This design was run with a modified .lib file in place of the original IHP SG13G2 PDK's. Gate delays, capacitances and power were changed (see the excerpt below), so these are not the results of the original IHP SG13G2. The PDK's .lef, .gds and wire RC files are unchanged.

### src/rtl/mem_access_unit_if.sv
// mem_access_unit_if: byte-wide external memory bus.
//   bus_addr  [31:0] byte address            (master -> slave)
//   bus_wdata [7:0]  byte write data         (master -> slave)
//   bus_re / bus_we  read / write strobes    (master -> slave), held until ack
//   bus_rdata [7:0]  byte read data          (slave -> master), valid with ack
//   bus_ack          byte transfer complete  (slave -> master)
interface mem_access_unit_if;
  logic [31:0] bus_addr;
  logic [7:0]  bus_wdata;
  logic        bus_re;
  logic        bus_we;
  logic [7:0]  bus_rdata;
  logic        bus_ack;

  modport master (
    output bus_addr, bus_wdata, bus_re, bus_we,
    input  bus_rdata, bus_ack
  );

  modport slave (
    input  bus_addr, bus_wdata, bus_re, bus_we,
    output bus_rdata, bus_ack
  );
endinterface

### src/rtl/mem_access_unit.sv
// mem_access_unit: turns a 32-bit word load/store from the CPU into four byte
// transfers on a byte-wide memory bus, little-endian (byte 0 at the lowest address).
//   CLK, RESET         clock, asynchronous active-high reset
//   MemRead, MemWrite  level requests from CONTROL (write wins when both are set)
//   ALUOut             byte address, must be word aligned
//   ReadData2          store data
//   ReadData3          load result, holds the last loaded word
//   Stall              holds PC/IR while an access is pending or in flight
//   MemDone            one-cycle pulse when an access retires
//   AlignErr           one-cycle pulse after a misaligned request is rejected
//   BusErr             one-cycle pulse when a byte transfer times out
//   bus                byte bus master (see mem_access_unit_if)
module mem_access_unit (
  input  logic                     CLK,
  input  logic                     RESET,
  input  logic                     MemRead,
  input  logic                     MemWrite,
  input  logic [31:0]              ALUOut,
  input  logic [31:0]              ReadData2,
  output logic [31:0]              ReadData3,
  output logic                     Stall,
  output logic                     MemDone,
  output logic                     AlignErr,
  output logic                     BusErr,
  mem_access_unit_if.master        bus
);

  typedef enum logic [1:0] {StIdle, StAccess, StDone} state_e;

  state_e      r_state,     w_state_nxt;
  logic [31:2] r_addr,      w_addr_nxt;
  logic [31:0] r_data,      w_data_nxt;
  logic        r_we,        w_we_nxt;
  logic [1:0]  r_idx,       w_idx_nxt;
  logic [3:0]  r_tmo,       w_tmo_nxt;
  logic [31:0] r_rdata,     w_rdata_nxt;
  logic        r_align_err, w_align_err_nxt;
  logic        r_bus_err,   w_bus_err_nxt;

  logic w_req;
  logic w_misaligned;

  assign w_req        = MemRead | MemWrite;
  assign w_misaligned = (ALUOut[1:0] != 2'b00);

  always_ff @(posedge CLK or posedge RESET) begin
    if (RESET) begin
      r_state     <= StIdle;
      r_addr      <= '0;
      r_data      <= '0;
      r_we        <= 1'b0;
      r_idx       <= 2'd0;
      r_tmo       <= 4'd0;
      r_rdata     <= '0;
      r_align_err <= 1'b0;
      r_bus_err   <= 1'b0;
    end else begin
      r_state     <= w_state_nxt;
      r_addr      <= w_addr_nxt;
      r_data      <= w_data_nxt;
      r_we        <= w_we_nxt;
      r_idx       <= w_idx_nxt;
      r_tmo       <= w_tmo_nxt;
      r_rdata     <= w_rdata_nxt;
      r_align_err <= w_align_err_nxt;
      r_bus_err   <= w_bus_err_nxt;
    end
  end

  always_comb begin
    w_state_nxt     = r_state;
    w_addr_nxt      = r_addr;
    w_data_nxt      = r_data;
    w_we_nxt        = r_we;
    w_idx_nxt       = r_idx;
    w_tmo_nxt       = r_tmo;
    w_rdata_nxt     = r_rdata;
    w_align_err_nxt = 1'b0;
    w_bus_err_nxt   = 1'b0;

    unique case (r_state)
      StIdle: begin
        if (w_req) begin
          if (w_misaligned) begin
            w_align_err_nxt = 1'b1;
          end else begin
            w_addr_nxt  = ALUOut[31:2];
            w_data_nxt  = ReadData2;
            w_we_nxt    = MemWrite;  // write wins over a simultaneous read
            w_idx_nxt   = 2'd0;
            w_tmo_nxt   = 4'd0;
            w_state_nxt = StAccess;
          end
        end
      end
      StAccess: begin
        if (bus.bus_ack) begin
          if (!r_we) begin
            w_rdata_nxt[{r_idx, 3'b000} +: 8] = bus.bus_rdata;
          end
          w_idx_nxt = r_idx + 2'd1;
          w_tmo_nxt = 4'd0;
          if (r_idx == 2'd3) begin
            w_state_nxt = StDone;
          end
        end else if (r_tmo == 4'd14) begin
          // This no-ack cycle brings the count to 15: give up on the rest of the word.
          w_tmo_nxt     = 4'd15;
          w_bus_err_nxt = 1'b1;
          w_state_nxt   = StDone;
        end else begin
          w_tmo_nxt = r_tmo + 4'd1;
        end
      end
      StDone: begin
        w_state_nxt = StIdle;
      end
      default: begin
        w_state_nxt = StIdle;
      end
    endcase
  end

  always_comb begin
    bus.bus_addr  = 32'd0;
    bus.bus_wdata = 8'd0;
    bus.bus_re    = 1'b0;
    bus.bus_we    = 1'b0;
    if (r_state == StAccess) begin
      // Index is only two bits wide, so it can never carry into the word address.
      bus.bus_addr  = {r_addr, r_idx};
      bus.bus_wdata = r_data[{r_idx, 3'b000} +: 8];
      bus.bus_re    = !r_we;
      bus.bus_we    = r_we;
    end
  end

  // RESET gates the IDLE look-ahead stall so it drops immediately.
  assign Stall     = !RESET && ((r_state == StAccess) ||
                                ((r_state == StIdle) && w_req && !w_misaligned));
  assign MemDone   = (r_state == StDone);
  assign AlignErr  = r_align_err;
  assign BusErr    = r_bus_err;
  assign ReadData3 = r_rdata;

endmodule

### src/flat_wrapper.sv
// flat-port wrapper written by rule: the top's interface ports become plain ports
module mem_access_unit_flat 
  (CLK, RESET, MemRead, MemWrite, ALUOut, ReadData2, ReadData3, Stall, MemDone, AlignErr, BusErr, bus_bus_addr, bus_bus_wdata, bus_bus_re, bus_bus_we, bus_bus_rdata, bus_bus_ack);
  mem_access_unit_if bus_i ();
  input  logic CLK;
  input  logic RESET;
  input  logic MemRead;
  input  logic MemWrite;
  input  logic [31:0] ALUOut;
  input  logic [31:0] ReadData2;
  output logic [31:0] ReadData3;
  output logic Stall;
  output logic MemDone;
  output logic AlignErr;
  output logic BusErr;
  output wire logic [$bits(bus_i.bus_addr)-1:0] bus_bus_addr;
  output wire logic [$bits(bus_i.bus_wdata)-1:0] bus_bus_wdata;
  output wire logic [$bits(bus_i.bus_re)-1:0] bus_bus_re;
  output wire logic [$bits(bus_i.bus_we)-1:0] bus_bus_we;
  input wire logic [$bits(bus_i.bus_rdata)-1:0] bus_bus_rdata;
  input wire logic [$bits(bus_i.bus_ack)-1:0] bus_bus_ack;
  assign bus_bus_addr = bus_i.bus_addr;
  assign bus_bus_wdata = bus_i.bus_wdata;
  assign bus_bus_re = bus_i.bus_re;
  assign bus_bus_we = bus_i.bus_we;
  assign bus_i.bus_rdata = bus_bus_rdata;
  assign bus_i.bus_ack = bus_bus_ack;
  mem_access_unit u_core (.CLK(CLK), .RESET(RESET), .MemRead(MemRead), .MemWrite(MemWrite), .ALUOut(ALUOut), .ReadData2(ReadData2), .ReadData3(ReadData3), .Stall(Stall), .MemDone(MemDone), .AlignErr(AlignErr), .BusErr(BusErr), .bus(bus_i));
endmodule
### config.mk
export PLATFORM = ihp-sg13g2
export DESIGN_NAME = mem_access_unit_flat
export DESIGN_NICKNAME = d
export VERILOG_FILES = /design/src/rtl/mem_access_unit_if.sv /design/src/rtl/mem_access_unit.sv /design/src/flat_wrapper.sv
export SDC_FILE = /design/constraint.sdc
export NUM_CORES = 1
export LEC_CHECK = 0
export BUFFER_PORTS_ARGS = -buffer_cell sg13g2_buf_2
export CORE_ASPECT_RATIO = 1.25
export CORE_MARGIN = 20
export CORE_UTILIZATION = 52
export DETAILED_ROUTE_END_ITERATION = 12
export HOLD_SLACK_MARGIN = 0.08
export LIB_FILES = /design/modified/sg13g2_stdcell_typ_1p20V_25C.lib
export PLACE_DENSITY = 0.82
export SETUP_SLACK_MARGIN = 0.02
export SYNTH_ARGS = -nofsm -noshare
export SYNTH_HDL_FRONTEND = slang
export SYNTH_SLANG_ARGS = --single-unit
### constraint.sdc
create_clock -name CLK -period 3.7 [get_ports CLK]
set_input_delay 0 -clock CLK [delete_from_list [all_inputs] [get_ports CLK]]
set_output_delay 0 -clock CLK [all_outputs]
set_load 0.02 [all_outputs]
### ihp-sg13g2_excerpts/config.mk
# Excerpt of ihp-sg13g2/config.mk
# The design's config.mk overrides what is set with ?=.
export DONT_USE_CELLS += \
sg13g2_lgcp_1 \
sg13g2_sighold \
sg13g2_slgcp_1 \
sg13g2_dfrbp_2
export IO_PLACER_V ?= Metal2
export IO_PLACER_H ?= Metal3
export MIN_ROUTING_LAYER    ?= Metal2
export MAX_ROUTING_LAYER    ?= Metal5
### ihp-sg13g2_excerpts/tech.lef
# Excerpt of ihp-sg13g2/lef/sg13g2_tech.lef
LAYER Metal2
  TYPE ROUTING ;
  DIRECTION VERTICAL ;
  PITCH 0.48 ;
  WIDTH 0.20 ;
END Metal2
LAYER Metal3
  TYPE ROUTING ;
  DIRECTION HORIZONTAL ;
  PITCH 0.42 ;
  WIDTH 0.20 ;
END Metal3
LAYER Metal4
  TYPE ROUTING ;
  DIRECTION VERTICAL ;
  PITCH 0.48 ;
  WIDTH 0.20 ;
END Metal4
LAYER Metal5
  TYPE ROUTING ;
  DIRECTION HORIZONTAL ;
  PITCH 0.42 ;
  WIDTH 0.20 ;
END Metal5
# Excerpt of ihp-sg13g2/lef/sg13g2_stdcell.lef
SITE CoreSite
  CLASS CORE ;
  SIZE 0.48 BY 3.78 ;
END CoreSite
### ihp-sg13g2_excerpts/setRC.tcl
# Excerpt of ihp-sg13g2/setRC.tcl
# kohm/um and pF/um, for estimates until the routed wires are extracted.
set_layer_rc -layer Metal2 -resistance 2.53519E-03 -capacitance 1.69121E-04
set_layer_rc -layer Metal3 -resistance 1.54329E-03 -capacitance 1.82832E-04
set_layer_rc -layer Metal4 -resistance 6.31424E-04 -capacitance 1.66454E-04
set_layer_rc -layer Metal5 -resistance 6.84051E-04 -capacitance 8.57431E-05
set_wire_rc -signal -resistance 2.07259E-03 -capacitance 1.73072E-04
set_wire_rc -clock -resistance 2.48603E-03 -capacitance 1.44812E-04
### ihp-sg13g2_excerpts/modified/cells.lib
/* Modified .lib (not the original IHP SG13G2 values) */
/* Excerpt of the modified library that the flow read. Cells: for some kinds of gate, the type with
   the most total area after synthesis of the first run. Some cells of the worst setup path after
   layout of the first run are included. Some of that path's arcs have their delay table, with only
   the index points near the path's slews and loads. Further tables are examples, with their first
   few index points only. Other cells, attributes and tables are omitted. */
/* /design/modified/sg13g2_stdcell_typ_1p20V_25C.lib (modified) */
library (sg13g2_stdcell_typ_1p20V_25C) {
  delay_model : table_lookup;
  capacitive_load_unit (1,pf);
  leakage_power_unit : "1pW";
  time_unit : "1ns";
  voltage_unit : "1V";
  input_threshold_pct_fall : 50;
  input_threshold_pct_rise : 50;
  nom_voltage : 1.2;
  output_threshold_pct_fall : 50;
  output_threshold_pct_rise : 50;
  slew_lower_threshold_pct_fall : 20;
  slew_lower_threshold_pct_rise : 20;
  slew_upper_threshold_pct_fall : 80;
  slew_upper_threshold_pct_rise : 80;
  power_lut_template (POWER_7x7ds1) {
    variable_1 : input_transition_time;
    variable_2 : total_output_net_capacitance;
  }
  lu_table_template (TIMING_DELAY_7x7ds1) {
    variable_1 : input_net_transition;
    variable_2 : total_output_net_capacitance;
  }
  power_lut_template (passive_POWER_7x1ds1) {
    variable_1 : input_transition_time;
  }
  cell (sg13g2_a21oi_1) {
    area : 9.072;
    cell_leakage_power : 97.3055;
    pin (Y) {
      direction : "output";
      function : "!((A1*A2)+B1)";
      timing () {
        related_pin : "A1";
        timing_sense : negative_unate;
        timing_type : combinational;
        cell_rise (TIMING_DELAY_7x7ds1) {
          index_1 ("0.0186, 0.0966, 0.174");
          index_2 ("0.001, 0.0234");
          values ( \
            "0.0703653, 0.268054", \
            "0.108972, 0.316743", \
            "0.130105, 0.357678" \
          );
        }
      }
    }
    pin (A1) {
      direction : "input";
      capacitance : 0.00406879;
    }
    pin (A2) {
      direction : "input";
      capacitance : 0.00411681;
    }
    pin (B1) {
      direction : "input";
      capacitance : 0.00388569;
    }
  }
  cell (sg13g2_and2_1) {
    area : 9.072;
    cell_leakage_power : 66.0528;
    pin (X) {
      direction : "output";
      function : "(A*B)";
      timing () {
        related_pin : "B";
        timing_sense : positive_unate;
        timing_type : combinational;
        cell_rise (TIMING_DELAY_7x7ds1) {
          index_1 ("0.0966, 0.174");
          index_2 ("0.001, 0.0234");
          values ( \
            "0.162851, 0.274262", \
            "0.196576, 0.309904" \
          );
        }
      }
      internal_power () {
        related_pin : "B";
        rise_power (POWER_7x7ds1) {
          index_1 ("0.0186, 0.0966, 0.174");
          index_2 ("0.001, 0.0234");
          values ( \
            "0.0103302, 0.0108622", \
            "0.0100043, 0.0104805", \
            "0.00994488, 0.0103419" \
          );
        }
      }
    }
    pin (A) {
      direction : "input";
      capacitance : 0.00266969;
    }
    pin (B) {
      direction : "input";
      capacitance : 0.00266293;
    }
  }
  cell (sg13g2_buf_1) {
    area : 7.2576;
    pin (X) {
      direction : "output";
      function : "A";
      timing () {
        related_pin : "A";
        timing_sense : positive_unate;
        timing_type : combinational;
        cell_rise (TIMING_DELAY_7x7ds1) {
          index_1 ("0.0186, 0.0966, 0.174, 0.3294, 0.6408");
          index_2 ("0.0234, 0.039");
          values ( \
            "0.119928, 0.165247", \
            "0.155197, 0.20059", \
            "0.17761, 0.222917", \
            "0.210812, 0.256033", \
            "0.258968, 0.303802" \
          );
        }
      }
    }
    pin (A) {
      direction : "input";
      capacitance : 0.00237656;
    }
  }
  cell (sg13g2_buf_16) {
    area : 45.36;
    cell_leakage_power : 900.504;
    pin (X) {
      direction : "output";
      function : "A";
    }
    pin (A) {
      direction : "input";
      capacitance : 0.0179024;
    }
  }
  cell (sg13g2_buf_2) {
    area : 9.072;
    pin (X) {
      direction : "output";
      function : "A";
      timing () {
        related_pin : "A";
        timing_sense : positive_unate;
        timing_type : combinational;
        cell_rise (TIMING_DELAY_7x7ds1) {
          index_1 ("0.0186, 0.0966, 0.174");
          index_2 ("0.001, 0.0468, 0.078");
          values ( \
            "0.058311, 0.13125, 0.176766", \
            "0.0972487, 0.171312, 0.216778", \
            "0.122442, 0.198046, 0.243582" \
          );
        }
      }
    }
    pin (A) {
      direction : "input";
      capacitance : 0.00275022;
    }
  }
  cell (sg13g2_dfrbpq_1) {
    area : 48.9888;
    cell_leakage_power : 260.363;
    pin (Q) {
      direction : "output";
      function : "IQ";
      timing () {
        related_pin : "CLK";
        timing_sense : non_unate;
        timing_type : rising_edge;
        cell_rise (TIMING_DELAY_7x7ds1) {
          index_1 ("0.0186, 0.0966, 0.174");
          index_2 ("0.001, 0.0234, 0.039");
          values ( \
            "0.246973, 0.350058, 0.418498", \
            "0.306335, 0.410329, 0.478952", \
            "0.346892, 0.450695, 0.5193" \
          );
        }
      }
    }
    pin (CLK) {
      direction : "input";
      capacitance : 0.00318513;
      internal_power () {
        rise_power (passive_POWER_7x1ds1) {
          index_1 ("0.0186, 0.0966");
          values ( \
            "0.00938978, 0.00906142" \
          );
        }
      }
    }
    pin (D) {
      direction : "input";
      capacitance : 0.00163256;
    }
    pin (RESET_B) {
      direction : "input";
      capacitance : 0.00584966;
    }
    ff (IQ,IQN) {
      clear : "RESET_B'";
      clocked_on : "CLK";
      next_state : "D";
    }
  }
  cell (sg13g2_inv_1) {
    area : 5.4432;
    cell_leakage_power : 29.6115;
    pin (Y) {
      direction : "output";
      function : "!(A)";
      timing () {
        related_pin : "A";
        timing_sense : negative_unate;
        timing_type : combinational;
        cell_rise (TIMING_DELAY_7x7ds1) {
          index_1 ("0.0186, 0.0966, 0.174");
          index_2 ("0.001, 0.0234, 0.039");
          values ( \
            "0.0267341, 0.110366, 0.166578", \
            "0.0517834, 0.165593, 0.224045", \
            "0.0642971, 0.209339, 0.274608" \
          );
        }
      }
    }
    pin (A) {
      direction : "input";
      capacitance : 0.00352696;
    }
  }
  cell (sg13g2_mux2_1) {
    area : 18.144;
    cell_leakage_power : 162.584;
    pin (X) {
      direction : "output";
      function : "(!S*A0)+(S*A1)";
      timing () {
        related_pin : "A0";
        timing_sense : positive_unate;
        timing_type : combinational;
        cell_rise (TIMING_DELAY_7x7ds1) {
          index_1 ("0.0186, 0.0966");
          index_2 ("0.001, 0.0234, 0.039");
          values ( \
            "0.125198, 0.23711, 0.307454", \
            "0.181476, 0.293915, 0.364412" \
          );
        }
      }
      internal_power () {
        related_pin : "S";
        rise_power (POWER_7x7ds1) {
          index_1 ("0.0186, 0.0966");
          index_2 ("0.001, 0.0234, 0.039");
          values ( \
            "0.00798756, 0.00832249, 0.00834669", \
            "0.00790718, 0.00822512, 0.00827651" \
          );
        }
      }
    }
    pin (A0) {
      direction : "input";
      capacitance : 0.00280836;
    }
    pin (A1) {
      direction : "input";
      capacitance : 0.00291346;
    }
    pin (S) {
      direction : "input";
      capacitance : 0.00510081;
    }
  }
  cell (sg13g2_nand3_1) {
    area : 9.072;
    cell_leakage_power : 41.8487;
    pin (Y) {
      direction : "output";
      function : "!(A*B*C)";
      timing () {
        related_pin : "A";
        timing_sense : negative_unate;
        timing_type : combinational;
        cell_rise (TIMING_DELAY_7x7ds1) {
          index_1 ("0.0186, 0.0966, 0.174");
          index_2 ("0.001, 0.0234, 0.039");
          values ( \
            "0.0312547, 0.109052, 0.161804", \
            "0.0601389, 0.161489, 0.215936", \
            "0.0744718, 0.203158, 0.26388" \
          );
        }
      }
    }
    pin (A) {
      direction : "input";
      capacitance : 0.00408927;
    }
    pin (B) {
      direction : "input";
      capacitance : 0.00427348;
    }
    pin (C) {
      direction : "input";
      capacitance : 0.00423042;
    }
  }
  cell (sg13g2_nor2_1) {
    area : 7.2576;
    cell_leakage_power : 33.9986;
    pin (Y) {
      direction : "output";
      function : "!(A+B)";
    }
    pin (A) {
      direction : "input";
      capacitance : 0.00319271;
    }
    pin (B) {
      direction : "input";
      capacitance : 0.00306501;
    }
  }
  cell (sg13g2_nor2b_1) {
    area : 9.072;
    pin (Y) {
      direction : "output";
      function : "!(A+!B_N)";
      timing () {
        related_pin : "B_N";
        timing_sense : positive_unate;
        timing_type : combinational;
        cell_rise (TIMING_DELAY_7x7ds1) {
          index_1 ("0.0966, 0.174, 0.3294");
          index_2 ("0.001, 0.0234, 0.039");
          values ( \
            "0.209804, 0.4716, 0.650841", \
            "0.252708, 0.514865, 0.69404", \
            "0.313743, 0.577484, 0.757078" \
          );
        }
      }
    }
    pin (A) {
      direction : "input";
      capacitance : 0.00306965;
    }
    pin (B_N) {
      direction : "input";
      capacitance : 0.00237923;
    }
  }
  cell (sg13g2_o21ai_1) {
    area : 9.072;
    cell_leakage_power : 92.4472;
    pin (Y) {
      direction : "output";
      function : "!((A1+A2)*B1)";
      timing () {
        related_pin : "A1";
        timing_sense : negative_unate;
        timing_type : combinational;
        cell_rise (TIMING_DELAY_7x7ds1) {
          index_1 ("0.0186, 0.0966, 0.174");
          index_2 ("0.001, 0.0234, 0.039");
          values ( \
            "0.111625, 0.373457, 0.552743", \
            "0.159232, 0.427573, 0.607332", \
            "0.190186, 0.473888, 0.654304" \
          );
        }
      }
    }
    pin (A1) {
      direction : "input";
      capacitance : 0.00404586;
    }
    pin (A2) {
      direction : "input";
      capacitance : 0.00400872;
    }
    pin (B1) {
      direction : "input";
      capacitance : 0.00385156;
    }
  }
  cell (sg13g2_or2_1) {
    area : 9.072;
    cell_leakage_power : 66.6391;
    pin (X) {
      direction : "output";
      function : "(A+B)";
      timing () {
        related_pin : "A";
        timing_sense : positive_unate;
        timing_type : combinational;
        cell_rise (TIMING_DELAY_7x7ds1) {
          index_1 ("0.0186, 0.0966");
          index_2 ("0.001, 0.0234, 0.039");
          values ( \
            "0.110479, 0.239788, 0.324917", \
            "0.18332, 0.313655, 0.398887" \
          );
        }
      }
    }
    pin (A) {
      direction : "input";
      capacitance : 0.00249344;
    }
    pin (B) {
      direction : "input";
      capacitance : 0.00232009;
    }
  }
}
# results with the modified .lib
# The excerpt's cells in the synthesized netlist of the first run
# synth_cell_usage
cell,count,area_um2
dfrbpq_1,105,5143.8
mux2_1,96,1741.8
and2_1,42,381.0
buf_16,3,136.1
nor2_1,12,87.1
buf_1,10,72.6
buf_2,8,72.6
nand3_1,6,54.4
a21oi_1,5,45.4
inv_1,5,27.2
nor2b_1,3,27.2
o21ai_1,3,27.2
or2_1,2,18.1
types not in the excerpt (11),27,509.8
total,327,8344.4

# Cell delays on the worst setup path of the routed design of the first run
# With extracted wires. A load is pins plus wire; the timer also models wire resistance, so a delay can differ from the table's value at that load.
# layout_launch
path_kind,reg2out
launch_clk_at_ns,0.3565
# layout_path_arcs
cell,pins,edge_in_out,wire_delay_in_ns,input_transition_ns,fanout,output_load_pF,arc_delay_ns
dfrbpq_1,CLK->Q,rise->rise,0.0000,0.0391,3,0.0143,0.3238
buf_1,A->X,rise->rise,0.0001,0.1050,8,0.0369,0.1969
nor2b_1,B_N->Y,rise->rise,0.0002,0.1622,6,0.0284,0.5660
buf_1,A->X,rise->rise,0.0003,0.5161,6,0.0280,0.2527
buf_1,A->X,rise->rise,0.0005,0.1282,8,0.0290,0.1804
buf_1,A->X,rise->rise,0.0003,0.1294,8,0.0366,0.2026
and2_1,B->X,rise->rise,0.0012,0.1612,1,0.0082,0.2275
buf_2,A->X,rise->rise,0.0002,0.0765,1,0.0269,0.1286
# layout_path_end
arrival_time_ns,2.4384
required_ns,3.7000
setup_slack_ns,1.2616

# results with the modified .lib
==> impl_metrics.ini, run 1 <==
[hold_path]
min_path_type = input port to register
hold_end = u_core.AlignErr$_DFF_PP0_
hold_depth = 3
hold_start = ALUOut[1]

[global_route]
antenna_found_initial = 0
grt_pass1_vias = 3633
track_usage = 0.0911
grt_overflow = 0
grt_max_degree = 17
grt_pass1_wl_mm = 28.1

[logic_synthesis]
synth_area_per_cell_um2 = 25.5
synth_seq_cells = 105
synth_nets = 404
synth_top_area_frac = 0.616
syn_inst = 327
synthTopCellsByArea = dfrbpq_1, mux2_1, and2_1
yosys.area.top_type = dfrbpq_1
ys.flop_type = dfrbpq_1
syn_area_mm2 = 0.00834
yosysUniqueCellTypes = 24
yosysWarnings = 1
synth-seq-area-share = 0.616

[worst_setup_path]
cp.arrival_ns = 2.44
rr_endpoint = u_core.ReadData3[30]$_DFFE_PP0P_
criticalPathCategory = register to primary output
reg2regPathDepth = 5
crit_family = buffers and inverters
ff2ff_setup_slack_ns = 1.54
critPathBufInv = 5
crit_slowest_cell = nor2b_1
crit_chain = buf_1 -> nor2b_1 -> buf_1 -> buf_1 -> buf_1 -> and2_1 -> buf_2
critical_path_required_ns = 3.70
crit_path_max_incr_delay_ns = 0.57
r2r-start = u_core.r_state[1]$_DFFE_PP0P_
crit_top_cell = buf_1
worstSetupPathDepth = 7
cp-start-kind = register
cp_max_fo = 8
endpoint_kind = primary output

[clock_tree]
clkSlewWorstSetupHoldPaths_ns = 0.04
clock_sinks = 105
postCtsHoldBufs = 72
cts_root_buffer = buf_4
postCtsSetupRepairBufs = 0
cts_resized = 0
clk_latency_ns = 0.36
cts_buffers = 17
h-tree-depth = 4
clockBufferDepth = 2
cts_tree = done

[timing]
hold_viol = 0
whs_ns = 0.130
fmax_ghz = 0.410
fin_ws_ns = 1.26
tns_ns = 0
fin_crit_ns = 2.44
setup_viol = 0
fin_crit_sh = 0.659
maxSlewViolCount = 0
max-slew-margin-rel = 0.705
tightest_slew_ns = 0.741
rsz0062_at_grt = no
fin_skew_ns = 0.00274
drv_fanout = 1

[finish]
layout_common_cells = buf_2, dfrbpq_1, mux2_1
layout_commonest_cell = buf_2
final_util = 0.737
diodes = 0
final_layout_size_suffix_gt1_frac = 0.294
fill_cells = 593
final_nets = 663
areaGrowthSynthToFinish_pct = 35.7

[route]
wl_per_cell_um = 31.9
drt-initial-drc-count = 136
drt-vias-per-instance = 5.75
drtPass1Iterations = 4
drtAntennaViolNets = 0
metal2Wirelength_mm = 10.9
drt_wl_total_mm = 18.9
vias = 3400
wl_metal4_um = 376
wl_metal3_mm = 7.63
drc = 0

[floorplanning]
ios = 155
tapCellCount = 0
core-area_mm2 = 0.0153
initial_core_util = 0.544
num_rows = 36
die_h_um = 182
die_area_mm2 = 0.0278
die_w_um = 153

[placement]
io_buffers = 154
dp_hpwl_mm = 13.7
gp_congestion = 0.565
dp_slack_ns = 1.55

[pwr]
vdd_drop_max_v = 0.00376
finalPower_uw = 4470
leakage_uw = 0.259
power.density_mw_per_mm2 = 395
p_sw_uw = 1240
power_frac_comb = 0.360
power.internal_uw = 3230
p_sw_frac = 0.278
p_clk_frac = 0.162
pwr-share-seq = 0.478

[status]
violations = max-fanout violations
status = finished, violations left

[job]
maxCapViolations = 0
synthesized netlist by cell type (all sizes together), types with 4 or more instances:
cell and n:
a21oi 5, and2 42, buf 21, dfrbpq 105, inv 7, mux2 96
mux4 8, nand3 6, nand4 4, nor2 12
flip-flops by register name, indices dropped and copies added, names as in the netlist:
register and flops:
u_core.AlignErr 1, u_core.BusErr 1, u_core.ReadData3 32, u_core.r_addr 30, u_core.r_data 32, u_core.r_idx 2
u_core.r_state 2, u_core.r_tmo 4, u_core.r_we 1
through the flow:
stage	cell area, um2	cells
5_1_grt	11300	591
2_1_floorplan	8340	327
3_5_place_dp	9710	495
4_1_cts	11300	591
6_report	11300	591
3_3_place_gp	9710	495
area by class of cell:
class | count | area (um2) | area share
repair buffers | 261 | 2830 | 0.250
clock inverters | 7 | 38.1 | 0.00337
multi-input cells | 194 | 2860 | 0.253
flip-flops and latches | 105 | 5140 | 0.454
clock buffers | 17 | 392 | 0.0346
inverters | 7 | 56.2 | 0.00497
logic make-up after synthesis:
family                 after synthesis  share of synthesized area
muxes                              104                      0.245
DFF                                105                      0.616
AOI/OAI and AO/OA                    8                    0.00870
and+or+nand+nor                     82                     0.0891
buffers and inverters               28                     0.0404
worst max path at each step:
stage / startpoint / end / slack (ns)
after floorplan: RESET / u_core.AlignErr$_DFF_PP0_ / 0.43
after global placement: u_core.r_state[1]$_DFFE_PP0P_ / u_core.ReadData3[27]$_DFFE_PP0P_ / 1.66
after detailed placement: u_core.r_state[1]$_DFFE_PP0P_ / u_core.ReadData3[15]$_DFFE_PP0P_ / 1.55
after CTS: u_core.r_state[0]$_DFFE_PP0P_ / bus_bus_addr[16] / 1.26
after global routing: u_core.r_state[0]$_DFFE_PP0P_ / bus_bus_addr[16] / 1.03
final: u_core.r_state[0]$_DFFE_PP0P_ / bus_bus_addr[10] / 1.26
power by group through the flow:
stage | clock network [uW] | registers (uW) | logic, uW
2_1_floorplan | 0 | 2190 | 898
3_3_place_gp | 0 | 2140 | 1510
3_5_place_dp | 0 | 2150 | 1540
4_1_cts | 733 | 2140 | 1610
5_1_grt | 767 | 2180 | 1720
6_report | 723 | 2140 | 1610
worst reg2reg max path, delay by kind of cell, from the launching register on:
family                 cells  stage delay (ns)
multiplexers               1             0.47
buffers and inverters      2             0.27
AND/OR/NAND/NOR            2             0.93
flip-flops                 1             0.28
per-layer routing:
metal	track usage	part of all wire	vias up
Metal1	-	-	1756
Metal2	0.250	0.58	1579
Metal5	0	0	-
Metal3	0.129	0.40	65
Metal4	0	0.020	0
Note: power is estimated with default switching activity, not from simulation.
==> run 2, diff against run 1 <==
clock period = 2.3 ns   (was 3.7 ns; I/O delays follow)
# results with the modified .lib
==> run 2 against run 1 <==
  * The flow still finishes with violations (max-fanout violations)
  * Cell count increased by 1.2%
  * Sequential power increased by 60%
  * Final area increased by 0.51%
  * Die area unchanged
  * Largest cell class unchanged
==> impl_metrics.ini, run 2 (synthesized netlist as in run 1, its figures left out) <==
[finish]
areaGrowthSynthToFinish_pct = 36.4
layout_common_cells = buf_2, dfrbpq_1, mux2_1
layout_commonest_cell = buf_2
final_layout_size_suffix_gt1_frac = 0.296
final_util = 0.741
final_nets = 670
diodes = 0
fill_cells = 571

[route]
wl_metal3_mm = 7.73
wl_per_cell_um = 31.9
highest_layer = Metal4
vias = 3452
wl_metal4_um = 501
drtPass1Iterations = 4
drc = 0
drt-initial-drc-count = 201
metal2Wirelength_mm = 10.8
drtAntennaViolNets = 0
drt_wl_total_mm = 19.1
drt-vias-per-instance = 5.77

[floorplanning]
initial_core_util = 0.544
die_area_mm2 = 0.0278
die_h_um = 182
ios = 155
core-area_mm2 = 0.0153
die_w_um = 153
tapCellCount = 0
num_rows = 36

[timing]
fmax_ghz = 0.480
max-slew-margin-rel = 0.842
rsz0062_at_grt = no
maxSlewViolCount = 0
setup_viol = 0
fin_crit_ns = 2.08
fin_skew_ns = 0.00845
hold_viol = 0
drv_fanout = 1
tightest_slew_ns = 0.397
fin_crit_sh = 0.905
tns_ns = 0

[placement]
dp_hpwl_mm = 13.6
gp_congestion = 0.567
io_buffers = 154

[worst_setup_path]
r2r-start = u_core.r_state[1]$_DFFE_PP0P_
cp_max_fo = 8
crit_chain = buf_1 -> nor2b_2 -> buf_1 -> buf_1 -> buf_1 -> and2_1 -> buf_2
criticalPathCategory = register to primary output
crit_slowest_cell = dfrbpq_1
critical_path_required_ns = 2.30
crit_path_max_incr_delay_ns = 0.35
crit_top_cell = buf_1
crit_family = buffers and inverters
cp-startpoint = u_core.r_state[0]$_DFFE_PP0P_
cp-start-kind = register
cp.arrival_ns = 2.08
critPathBufInv = 5
endpoint_kind = primary output

[global_route]
grt_overflow = 0
grt_pass1_wl_mm = 28.6
grt_pass1_vias = 3693
grt_max_degree = 17
antenna_found_initial = 0
track_usage = 0.0933

[hold_path]
min_path_type = input port to register
hold_start = ALUOut[1]

[clock_tree]
h-tree-depth = 4
clkSlewWorstSetupHoldPaths_ns = 0.04
clockBufferDepth = 2
cts_buffers = 17
cts_root_buffer = buf_4
clock_sinks = 105
clk_latency_ns = 0.37
cts_tree = done

[pwr]
pwr-share-seq = 0.476
p_sw_frac = 0.279
p_sw_uw = 2010
leakage_uw = 0.261
p_clk_frac = 0.161
power.density_mw_per_mm2 = 633
power_frac_comb = 0.363
vdd_drop_max_v = 0.00933
power.internal_uw = 5200

[status]
status = finished, violations left
violations = max-fanout violations

[job]
maxCapViolations = 0
## run 2: changes by cell type in the layout (fill, tap and decap cells not counted)
cell	delta
buf_2	+1
inv_2	+1
buf_1	+6
nor2b_2	+1
inv_1	-1
nor2b_1	-1
## run 2: path summary, 6_finish.rpt
kind / cells after the start / slack (ns) / end
setup / recovery: 7 / 0.22 / bus_bus_addr[9]
hold / removal: 3 / 0.11 / u_core.AlignErr$_DFF_PP0_
setup reg to reg: 3 / 0.26 / u_core.ReadData3[13]$_DFFE_PP0P_
hold reg to reg: 1 / 0.53 / u_core.ReadData3[11]$_DFFE_PP0P_
max in group asynchronous: 5 / 1.52 / u_core.ReadData3[10]$_DFFE_PP0P_
min in group asynchronous: 3 / 0.25 / u_core.r_data[3]$_DFFE_PP0P_
## run 2: cell type report
type	instances	area (um2)	area share
Inverter	7	58.1	0.00510
Clock inverter	7	38.1	0.00335
Clock buffer	17	392	0.0344
Timing Repair Buffer	268	2880	0.253
Multi-Input combinational cell	194	2870	0.252
Sequential cell	105	5140	0.452
## run 2: power groups by stage
stage / Sequential (uW) / Clock [uW] / Combinational, uW
global route: 3500 / 1240 / 2790
CTS: 3430 / 1180 / 2590
detailed placement: 3450 / 0 / 2480
finish: 3430 / 1160 / 2620
global placement: 3420 / 0 / 2450
floorplan: 3500 / 0 / 1440
## run 2: layer usage
layer,vias to the layer above,global-route usage
Metal1,1770,-
Metal2,1611,0.254
Metal3,71,0.130
Metal4,0,0.00455
Metal5,-,0
## run 2: worst reg2reg max path: stages, from the launching register on
cell and delay, ns:
dfrbpq_1 0.40, nor4_1 0.47, and3_1 0.57, mux2_1 0.39
## run 2: through the flow
step	area (um2)	hold WS, ns	worst slack (ns)	instances	total power [uW]
final	11400	0.112	0.218	598	7210
after global routing	11400	0.149	0.0333	598	7540
after CTS	11400	0.111	0.181	598	7200
after detailed placement	9770	0.260	0.265	502	5940
after global placement	9770	0.250	0.332	502	5870
after floorplan	8350	0.116	0.462	327	4950
## run 2: what timing repair did
item                                   4_1_cts  5_1_grt
hold buffers                                72        0
setup endpoints to repair                    0       12
gates resized for setup                      0        1
endpoints found under the hold margin       97        0
setup buffers                                0        0
==> run 3, diff against run 2 <==
CORE_ASPECT_RATIO = 1.5   (was 1.25)
# results with the modified .lib
==> run 3 against run 2 <==
  * The flow still finishes with violations (max-fanout violations)
  * Clock-buffer cell count did not move
  * Setup slack worse by 0.026 ns
  * Critical endpoint is now bus_bus_wdata[3]
  * Largest power group unchanged
  * Via count rose by 1.4%
  * Combinational power about the same
==> impl_metrics.ini, run 3 (synthesized netlist as in run 1, its figures left out) <==
[timing]
rsz0062_at_grt = no
drv_fanout = 1
fmax_ghz = 0.474
max-slew-margin-rel = 0.816
tns_ns = 0
maxSlewViolCount = 0
fin_skew_ns = 0.00406
setup_viol = 0
fin_crit_ns = 2.11
tightest_slew_ns = 0.462
fin_crit_sh = 0.917
fin_ws_ns = 0.192
hold_viol = 0

[route]
drtAntennaViolNets = 0
drt_wl_total_mm = 19.5
drc = 0
wl_per_cell_um = 32.4
drtPass1Iterations = 4
drt-vias-per-instance = 5.82
drt-initial-drc-count = 146
vias = 3499

[global_route]
grt_max_degree = 17
grt_overflow = 0
antenna_found_initial = 0
track_usage = 0.0940
grt_pass1_wl_mm = 28.6
grt_pass1_vias = 3674

[worst_setup_path]
endpoint_kind = primary output
cp.arrival_ns = 2.11
critical_path_required_ns = 2.30
criticalPathCategory = register to primary output
ff2ff_setup_slack_ns = 0.29
cp_max_fo = 8
worstSetupEndpoint = bus_bus_wdata[3]
r2r-start = u_core.r_state[1]$_DFFE_PP0P_
rr_endpoint = u_core.r_addr[26]$_DFFE_PP0P_
cp-startpoint = u_core.r_state[0]$_DFFE_PP0P_
reg2regPathDepth = 6
cp-start-kind = register

[floorplanning]
die_h_um = 195
die_area_mm2 = 0.0280
ios = 155
core-area_mm2 = 0.0156
die_w_um = 143
tapCellCount = 0
num_rows = 40
initial_core_util = 0.535

[pwr]
vdd_drop_max_v = 0.0140
power.density_mw_per_mm2 = 681
leakage_uw = 0.261

[placement]
gp_congestion = 0.580
dp_hpwl_mm = 13.7
dp_slack_ns = 0.330
io_buffers = 154

[finish]
layout_commonest_cell = buf_2
areaGrowthSynthToFinish_pct = 41.1
final_nets = 673
final_layout_size_suffix_gt1_frac = 0.298
fill_cells = 562
layout_common_cells = buf_2, dfrbpq_1, mux2_1
diodes = 0

[clock_tree]
h-tree-depth = 4
clkSlewWorstSetupHoldPaths_ns = 0.03
clock_sinks = 105
clk_latency_ns = 0.32
cts_tree = done
cts_buffers = 17
cts_root_buffer = buf_8
clockBufferDepth = 2

[status]
status = finished, violations left
violations = max-fanout violations

[job]
maxCapViolations = 0

[hold_path]
min_path_type = input port to register
==> run 3: timing repair <==
| action | CTS | global route |
|---|---|---|
| setup buffers | 0 | 0 |
| setup endpoints to repair | 0 | 2 |
| endpoints found under the hold margin | 98 | 0 |
| hold buffers | 73 | 0 |
| resized for setup | 0 | 1 |
==> run 3: worst min path at each step <==
stage / end / cells past startpoint / start / slack, ns
3_3_place_gp: Stall / 3 / RESET / 0.26
2_1_floorplan: Stall / 1 / RESET / 0.12
3_5_place_dp: Stall / 3 / RESET / 0.25
5_1_grt: u_core.AlignErr$_DFF_PP0_ / 3 / ALUOut[1] / 0.18
4_1_cts: u_core.AlignErr$_DFF_PP0_ / 3 / ALUOut[1] / 0.13
6_report: u_core.AlignErr$_DFF_PP0_ / 3 / ALUOut[1] / 0.15
==> run 3: worst max-delay path, cell delays in order, from the launching register on <==
cell      delay (ns)
dfrbpq_1        0.39
buf_1           0.18
nor2b_2         0.28
buf_1           0.18
buf_1           0.21
buf_1           0.21
and2_1          0.21
buf_2           0.13
==> run 3: report_power, final <==
group	internal [uW]	switching, uW	total, uW
Combinational	1400	1200	2600
Clock	1380	574	1950
Sequential	3110	351	3460
Total	5880	2130	8010
==> run 3: through the flow <==
step / hold slack (ns) / instances / area, um2 / power [uW] / utilization
CTS: 0.127 / 601 / 11800 / 8000 / 0.754
global placement: 0.256 / 504 / 9790 / 5870 / 0.627
floorplan: 0.116 / 327 / 8350 / 4950 / -
finish: 0.151 / 601 / 11800 / 8010 / 0.754
global route: 0.178 / 601 / 11800 / 8330 / 0.754
detailed placement: 0.253 / 504 / 9790 / 5950 / 0.627
==> run 3: per-layer routing <==
metal	GRT usage	wire length [um]	vias to the layer above
Metal5	0	0	-
Metal1	-	-	1777
Metal3	0.129	7850	71
Metal2	0.256	11000	1651
Metal4	0.00417	627	0
==> run 3: area by class of cell <==
class | instances | area (um2) | area share
clock buffer | 17 | 749 | 0.0637
clock inverter | 7 | 38.1 | 0.00324
inverter | 7 | 58.1 | 0.00493
multi-input combinational | 194 | 2870 | 0.244
sequential | 105 | 5140 | 0.437
timing repair buffer | 271 | 2910 | 0.248
